--- src/rtl/wb_watchdog.sv ---
// wb_watchdog: Wishbone-programmable watchdog timer.
// Counts down from LOAD while enabled; a missed or wrong kick raises a
// fixed-length system reset request and parks the block in FIRE until
// wb_rst_i. Defining WB_WATCHDOG_PRETIMEOUT_EN adds a WARN stage that
// reloads once more and can raise irq_o before the final expiry.
module wb_watchdog #(
    parameter int unsigned RST_LEN  = 16,
    parameter logic [31:0] KICK_KEY = 32'h5A5A_5A5A
) (
    input  logic        wb_clk_i,
    input  logic        wb_rst_i,
    input  logic [3:0]  wb_adr_i,
    input  logic [31:0] wb_dat_i,
    input  logic        wb_we_i,
    input  logic        wb_cyc_i,
    input  logic        wb_stb_i,
    input  logic [3:0]  wb_sel_i,
    output logic [31:0] wb_dat_o,
    output logic        wb_ack_o,
    output logic        rst_req_o,
    output logic        irq_o
);

`ifdef WB_WATCHDOG_PRETIMEOUT_EN
    localparam logic PRE_EN = 1'b1;
`else
    localparam logic PRE_EN = 1'b0;
`endif

    localparam logic [7:0] RST_LEN_W = 8'(RST_LEN);

    typedef enum logic [1:0] {
        S_IDLE = 2'd0,
        S_RUN  = 2'd1,
        S_WARN = 2'd2,
        S_FIRE = 2'd3
    } state_t;

    state_t      r_state, w_state_nxt;
    logic [31:0] r_cnt, w_cnt_nxt;
    logic [31:0] r_load;
    logic [31:0] r_dat, w_rdata;
    logic        r_en, r_irq_en;
    logic        r_irq, w_irq_nxt;
    logic        r_ack, r_rst_req;
    logic [7:0]  r_fire_cnt;

    logic        w_acc, w_wr, w_wr_cfg;
    logic        w_wr_ctrl, w_wr_load, w_wr_kick, w_kick_ok;
    logic [1:0]  w_sel;
    logic        w_unused;

    // Byte lanes and the low address bits carry no meaning here.
    assign w_unused  = &{1'b0, wb_sel_i, wb_adr_i[1:0]};

    // An access is taken once per cyc&stb, on the edge where ack is still low.
    assign w_acc     = wb_cyc_i & wb_stb_i & ~r_ack;
    assign w_wr      = w_acc & wb_we_i;
    assign w_sel     = wb_adr_i[3:2];
    // Once FIRE is reached software can no longer touch the configuration.
    assign w_wr_cfg  = w_wr & (r_state != S_FIRE);
    assign w_wr_ctrl = w_wr_cfg & (w_sel == 2'd0);
    assign w_wr_load = w_wr_cfg & (w_sel == 2'd1);
    assign w_wr_kick = w_wr_cfg & (w_sel == 2'd2);
    assign w_kick_ok = (wb_dat_i == KICK_KEY);

    // State register.
    always_ff @(posedge wb_clk_i) begin
        if (wb_rst_i) begin
            r_state <= S_IDLE;
            r_cnt   <= 32'd0;
            r_irq   <= 1'b0;
        end else begin
            r_state <= w_state_nxt;
            r_cnt   <= w_cnt_nxt;
            r_irq   <= w_irq_nxt;
        end
    end

    // Next state, counter and irq; a kick outranks expiry on the same cycle.
    always_comb begin
        w_state_nxt = r_state;
        w_cnt_nxt   = r_cnt;
        w_irq_nxt   = r_irq;
        case (r_state)
            S_IDLE: begin
                if (w_wr_ctrl && wb_dat_i[0]) begin
                    w_state_nxt = S_RUN;
                    w_cnt_nxt   = r_load;
                end
            end
            S_RUN, S_WARN: begin
                if (w_wr_ctrl && !wb_dat_i[0]) begin
                    w_state_nxt = S_IDLE;
                    w_irq_nxt   = 1'b0;
                end else if (w_wr_kick) begin
                    if (w_kick_ok) begin
                        w_state_nxt = S_RUN;
                        w_cnt_nxt   = r_load;
                        w_irq_nxt   = 1'b0;
                    end else begin
                        w_state_nxt = S_FIRE;
                    end
                end else if (r_cnt == 32'd0) begin
                    if (PRE_EN && (r_state == S_RUN)) begin
                        w_state_nxt = S_WARN;
                        w_cnt_nxt   = r_load;
                        w_irq_nxt   = r_irq_en;
                    end else begin
                        w_state_nxt = S_FIRE;
                    end
                end else begin
                    w_cnt_nxt = r_cnt - 32'd1;
                end
            end
            default: ;
        endcase
    end

    // Software-visible configuration registers.
    always_ff @(posedge wb_clk_i) begin
        if (wb_rst_i) begin
            r_en     <= 1'b0;
            r_irq_en <= 1'b0;
            r_load   <= 32'hFFFF_FFFF;
        end else begin
            if (w_wr_ctrl) begin
                r_en     <= wb_dat_i[0];
                r_irq_en <= wb_dat_i[1];
            end
            if (w_wr_load) begin
                r_load <= wb_dat_i;
            end
        end
    end

    // Read mux; KICK is write-only and reads as zero.
    always_comb begin
        w_rdata = 32'd0;
        case (w_sel)
            2'd0:    w_rdata = {30'd0, PRE_EN & r_irq_en, r_en};
            2'd1:    w_rdata = r_load;
            2'd2:    w_rdata = 32'd0;
            default: w_rdata = {r_state, r_cnt[29:0]};
        endcase
    end

    // Bus handshake: single-cycle ack with read data registered alongside it.
    always_ff @(posedge wb_clk_i) begin
        if (wb_rst_i) begin
            r_ack <= 1'b0;
            r_dat <= 32'd0;
        end else begin
            r_ack <= w_acc;
            r_dat <= (w_acc && !wb_we_i) ? w_rdata : 32'd0;
        end
    end

    // Reset request: RST_LEN cycles starting one cycle after FIRE entry.
    always_ff @(posedge wb_clk_i) begin
        if (wb_rst_i) begin
            r_fire_cnt <= 8'd0;
            r_rst_req  <= 1'b0;
        end else if (r_state == S_FIRE) begin
            if (r_fire_cnt < RST_LEN_W) begin
                r_fire_cnt <= r_fire_cnt + 8'd1;
                r_rst_req  <= 1'b1;
            end else begin
                r_rst_req  <= 1'b0;
            end
        end else begin
            r_fire_cnt <= 8'd0;
            r_rst_req  <= 1'b0;
        end
    end

    assign wb_ack_o  = r_ack;
    assign wb_dat_o  = r_dat;
    assign rst_req_o = r_rst_req;

`ifdef WB_WATCHDOG_PRETIMEOUT_EN
    assign irq_o = r_irq;
`else
    assign irq_o = 1'b0;
`endif

endmodule

--- config.mk ---
export PLATFORM = ihp-sg13g2
export DESIGN_NAME = wb_watchdog
export DESIGN_NICKNAME = d
export VERILOG_FILES = /design/src/rtl/wb_watchdog.sv
export SDC_FILE = /design/constraint.sdc
export NUM_CORES = 1
export LEC_CHECK = 0
export ABC_AREA = 1
export BUFFER_PORTS_ARGS = -buffer_cell sg13g2_buf_4
export CAP_MARGIN = 10
export CORE_ASPECT_RATIO = 0.5
export CORE_MARGIN = 25
export CORE_UTILIZATION = 52
export DETAILED_ROUTE_END_ITERATION = 8
export GPL_ROUTABILITY_DRIVEN = 1
export PLACE_DENSITY = 0.78
export SYNTH_ARGS = -nofsm -noshare
export SYNTH_HDL_FRONTEND = slang
export SYNTH_SLANG_ARGS = --single-unit
--- constraint.sdc ---
create_clock -name wb_clk_i -period 1.7 [get_ports wb_clk_i]
set_input_delay 0.085 -clock wb_clk_i [delete_from_list [all_inputs] [get_ports wb_clk_i]]
set_output_delay 0.085 -clock wb_clk_i [all_outputs]
set_load 0.01 [all_outputs]
==> metrics.md <==
| Metric | Value |
|---|---|
| Status | `complete, but fails checks` |
| Port Buffer Count | `72` |
| Total grt overflow | `0` |
| WL per Instance | `23.35 um` |
| Startpoint class of the critical path | `flip-flop` |
| Share of layout cells above drive strength 1 | `0.2257` |
| DRC errors left | `0` |
| Vias in the first global route | `5273` |
| Yosys warnings | `1` |
| CP max stage delay | `190 ps` |
| CTS Buf Count | `17` |
| Clk Latency, worst-skew pair | `300 ps` |
| Area growth, synth to finish | `37.80%` |
| Layout Nets | `980` |
| Cell depth of the worst setup path | `14` |
| Mapped Cells | `647` |
| Crit-path cells | `nor2_2, nand4_1, nor3_2, buf_1, nand4_1, buf_4, nor3_2, nand4_1, nor3_2, nor2b_2, buf_2, buf_1, nand2_1, a21oi_1` |
| DR vias | `5213` |
| DP HPWL | `16490 um` |
| I/O Pins | `80` |
| Crit path max-delay family | `simple AND/OR/NAND/NOR gates` |
| Die Span Y | `148.6 um` |
| Htree depth | `4` |
| Yosys top cell area share | `0.5283` |
| F_max | `544.1 MHz` |
| Clk_skew | `7.873 ps` |
| Worst Path Required | `1870 ps` |
| Rel. slew slack | `0.8937` |
| Max-fanout violation count | `1` |
| Post-route minimum period | `1838 ps` |
| Hold Vio Cnt, Final | `0` |
| Ys flop type | `dfrbpq_1` |
| Core area | `0.01855 mm^2` |
| Routed wire length | `22140 um` |
| Power Density | `656.9 mW/mm^2` |
| Tap Count | `0` |
| Iter 0 DRT Violations | `338` |
| Critical-path top delay cell | `dfrbpq_2` |
| DR WL Metal4 | `696 um` |
| Crit-path max FO | `5` |
| CP arrival | `2000 ps` |
| Leakage | `399.3 nW` |
| Hold slack | `15.42 ps` |
| Final non-filler cell area | `0.01393 mm^2` |
| Hold Crit Class | `primary input to flip-flop` |
| Yosys reg bits | `109` |
| Diode count | `0` |
| Max Slew Vio Count | `0` |
| Most common cell in the synthesized netlist | `dfrbpq_1` |
| Clk pin slew, worst setup/hold paths | `30 ps` |
| Synthesized cell area | `0.01011 mm^2` |
| CTS max path bufs | `2` |
| Kind of critical path | `flip-flop to flip-flop` |
| ANT nets after route | `0` |
| Fin crit share | `1.081` |
| GPL Wtd Cong | `0.5030` |
| Worst-margin pin slew | `266.6 ps` |
| Register area share after synthesis | `0.5283` |
| Pin count of the biggest net entering global routing | `17` |
| Buffer and inverter count on the worst path | `4` |
| Final WS setup | `-137.9 ps` |
| Worst hold path depth | `3` |
| Max VDD drop | `12.50 mV` |
| Vias per cell | `5.499` |
| TritonRoute pass-1 iters | `4` |
| First-pass GRT wire length | `34810 um` |
| Worst reg-to-reg setup slack | `-140 ps` |
| DP Area | `0.01235 mm^2` |
| Synth top cells by count | `dfrbpq_1, nand2_1, nor2_1` |
| Row Count | `25` |
| Largest cells by area after synthesis | `dfrbpq_1, nand2_1, a21oi_1, o21ai_1, nor2_1` |
| Avg Cell Area, Syn | `15.63 um^2` |
| Final setup violation count | `34` |
| CP endpoint kind | `flip-flop` |
| Total track usage | `0.08077` |
| Initial antenna violation count | `0` |
| Initial Util | `0.5449` |
| Post-synth top area cell | `dfrbpq_1` |
| Failing checks | `fanout limit, setup timing` |
| WL Metal2 | `12390 um` |
| R2R cell count | `14` |
| Metal3 Wirelength | `8976 um` |
| RSZ-0062 raised after global routing | `true` |
| Die span in x | `247.2 um` |
| Number of max-cap violations | `0` |
| Total die area | `0.03673 mm^2` |
| TritonCTS clock tree | `built` |
| Synth cell types | `31` |
| Clk sink count | `109` |
| Root Buffer | `buf_8` |
[flip-flops by register name, indices dropped and copies added, names as in the netlist]
name,cells
wb_dat_o,32
wb_ack_o,1
rst_req_o,1
r_cnt,32
r_state,2
r_fire_cnt,8
r_load,32
r_en,1
[routing by layer]
metal   vias up  global-route usage  part of all wire
Metal5        -                   0            0.0036
Metal4        5           0.0001205             0.031
Metal3      163              0.1220              0.41
Metal2     2324              0.2119              0.56
Metal1     2721                   -                 -
[report_power, final]
| group | total, mW | switching, mW | internal [mW] |
|---|---|---|---|
| clock | 2.26 | 0.763 | 1.49 |
| sequential | 3.93 | 0.163 | 3.76 |
| combinational | 2.97 | 1.67 | 1.30 |
[final timing paths]
path / from / endpoint
max: r_cnt[1]$_SDFFE_PP0P_ / r_cnt[30]$_SDFFE_PP0P_
max reg2reg: r_cnt[1]$_SDFFE_PP0P_ / r_cnt[30]$_SDFFE_PP0P_
min: wb_dat_i[16] / r_load[16]$_SDFFE_PP1P_
min reg2reg: r_fire_cnt[7]$_SDFFE_PP0N_ / r_fire_cnt[7]$_SDFFE_PP0N_
[stage by stage]
| stage | util | setup slack, ps | cells | power (mW) | setup TNS [ps] |
|---|---|---|---|---|---|
| after floorplan | - | -92.15 | 755 | 5.624 | -1792 |
| after global placement | 0.6654 | -21.16 | 883 | 6.221 | -200.3 |
| after detailed placement | 0.6654 | -101.4 | 883 | 6.315 | -2111 |
| after CTS | 0.7412 | -81.90 | 942 | 8.923 | -1105 |
| after global routing | 0.7509 | -274.3 | 948 | 9.561 | -7426 |
| final | 0.7509 | -137.9 | 948 | 9.151 | -3206 |
[cell usage in the layout, fill, tap and decap left out, types with 5 or more instances in the layout]
cell type        n
buf_2           14
nand4_1          9
dfrbpq_1       107
buf_4           75
buf_8            9
buf_16          19
buf_1           95
nor2_2          17
a22oi_1         38
nand2_2         38
nand3_1         18
inv_1           66
nand2_1         58
tiehi          109
nor2b_1         12
a21oi_2         28
nor2_1          63
dlygate4sd3_1   17
a21oi_1         55
nor3_2           5
o21ai_1         54
nor4_1           7
nor3_1           7
[final cells by class]
cell class	count	area, um^2
sequential	109	5343
fill	779	4621
multi-input combinational	430	4144
timing repair buffer	200	2420
clock buffer	29	836.4
tie	110	798.3
inverter	67	372.0
clock inverter	3	16.33
[timing repair]
action	4_1_cts	5_1_grt
setup buffers	13	9
hold endpoints to repair	16	1
pin swaps	6	24
resized for setup	32	29
endpoints found under the setup margin	32	34
hold buffers	16	1
[tightest hold or removal path, cell delays in order]
cell and delay, ps:
buf_4 60, a21oi_1 90, o21ai_1 50
[cell families after synthesis]
| logic type | after synthesis | synth area share |
|---|---|---|
| AO/OA/AOI/OAI | 179 | 0.1790 |
| XOR/XNOR | 8 | 0.01149 |
| buffers and inverters | 106 | 0.07611 |
| flip-flops | 109 | 0.5283 |
| other | 2 | 0.001436 |
| AND/OR/NAND/NOR | 243 | 0.2037 |
Note: power is estimated with default switching activity, not from simulation.
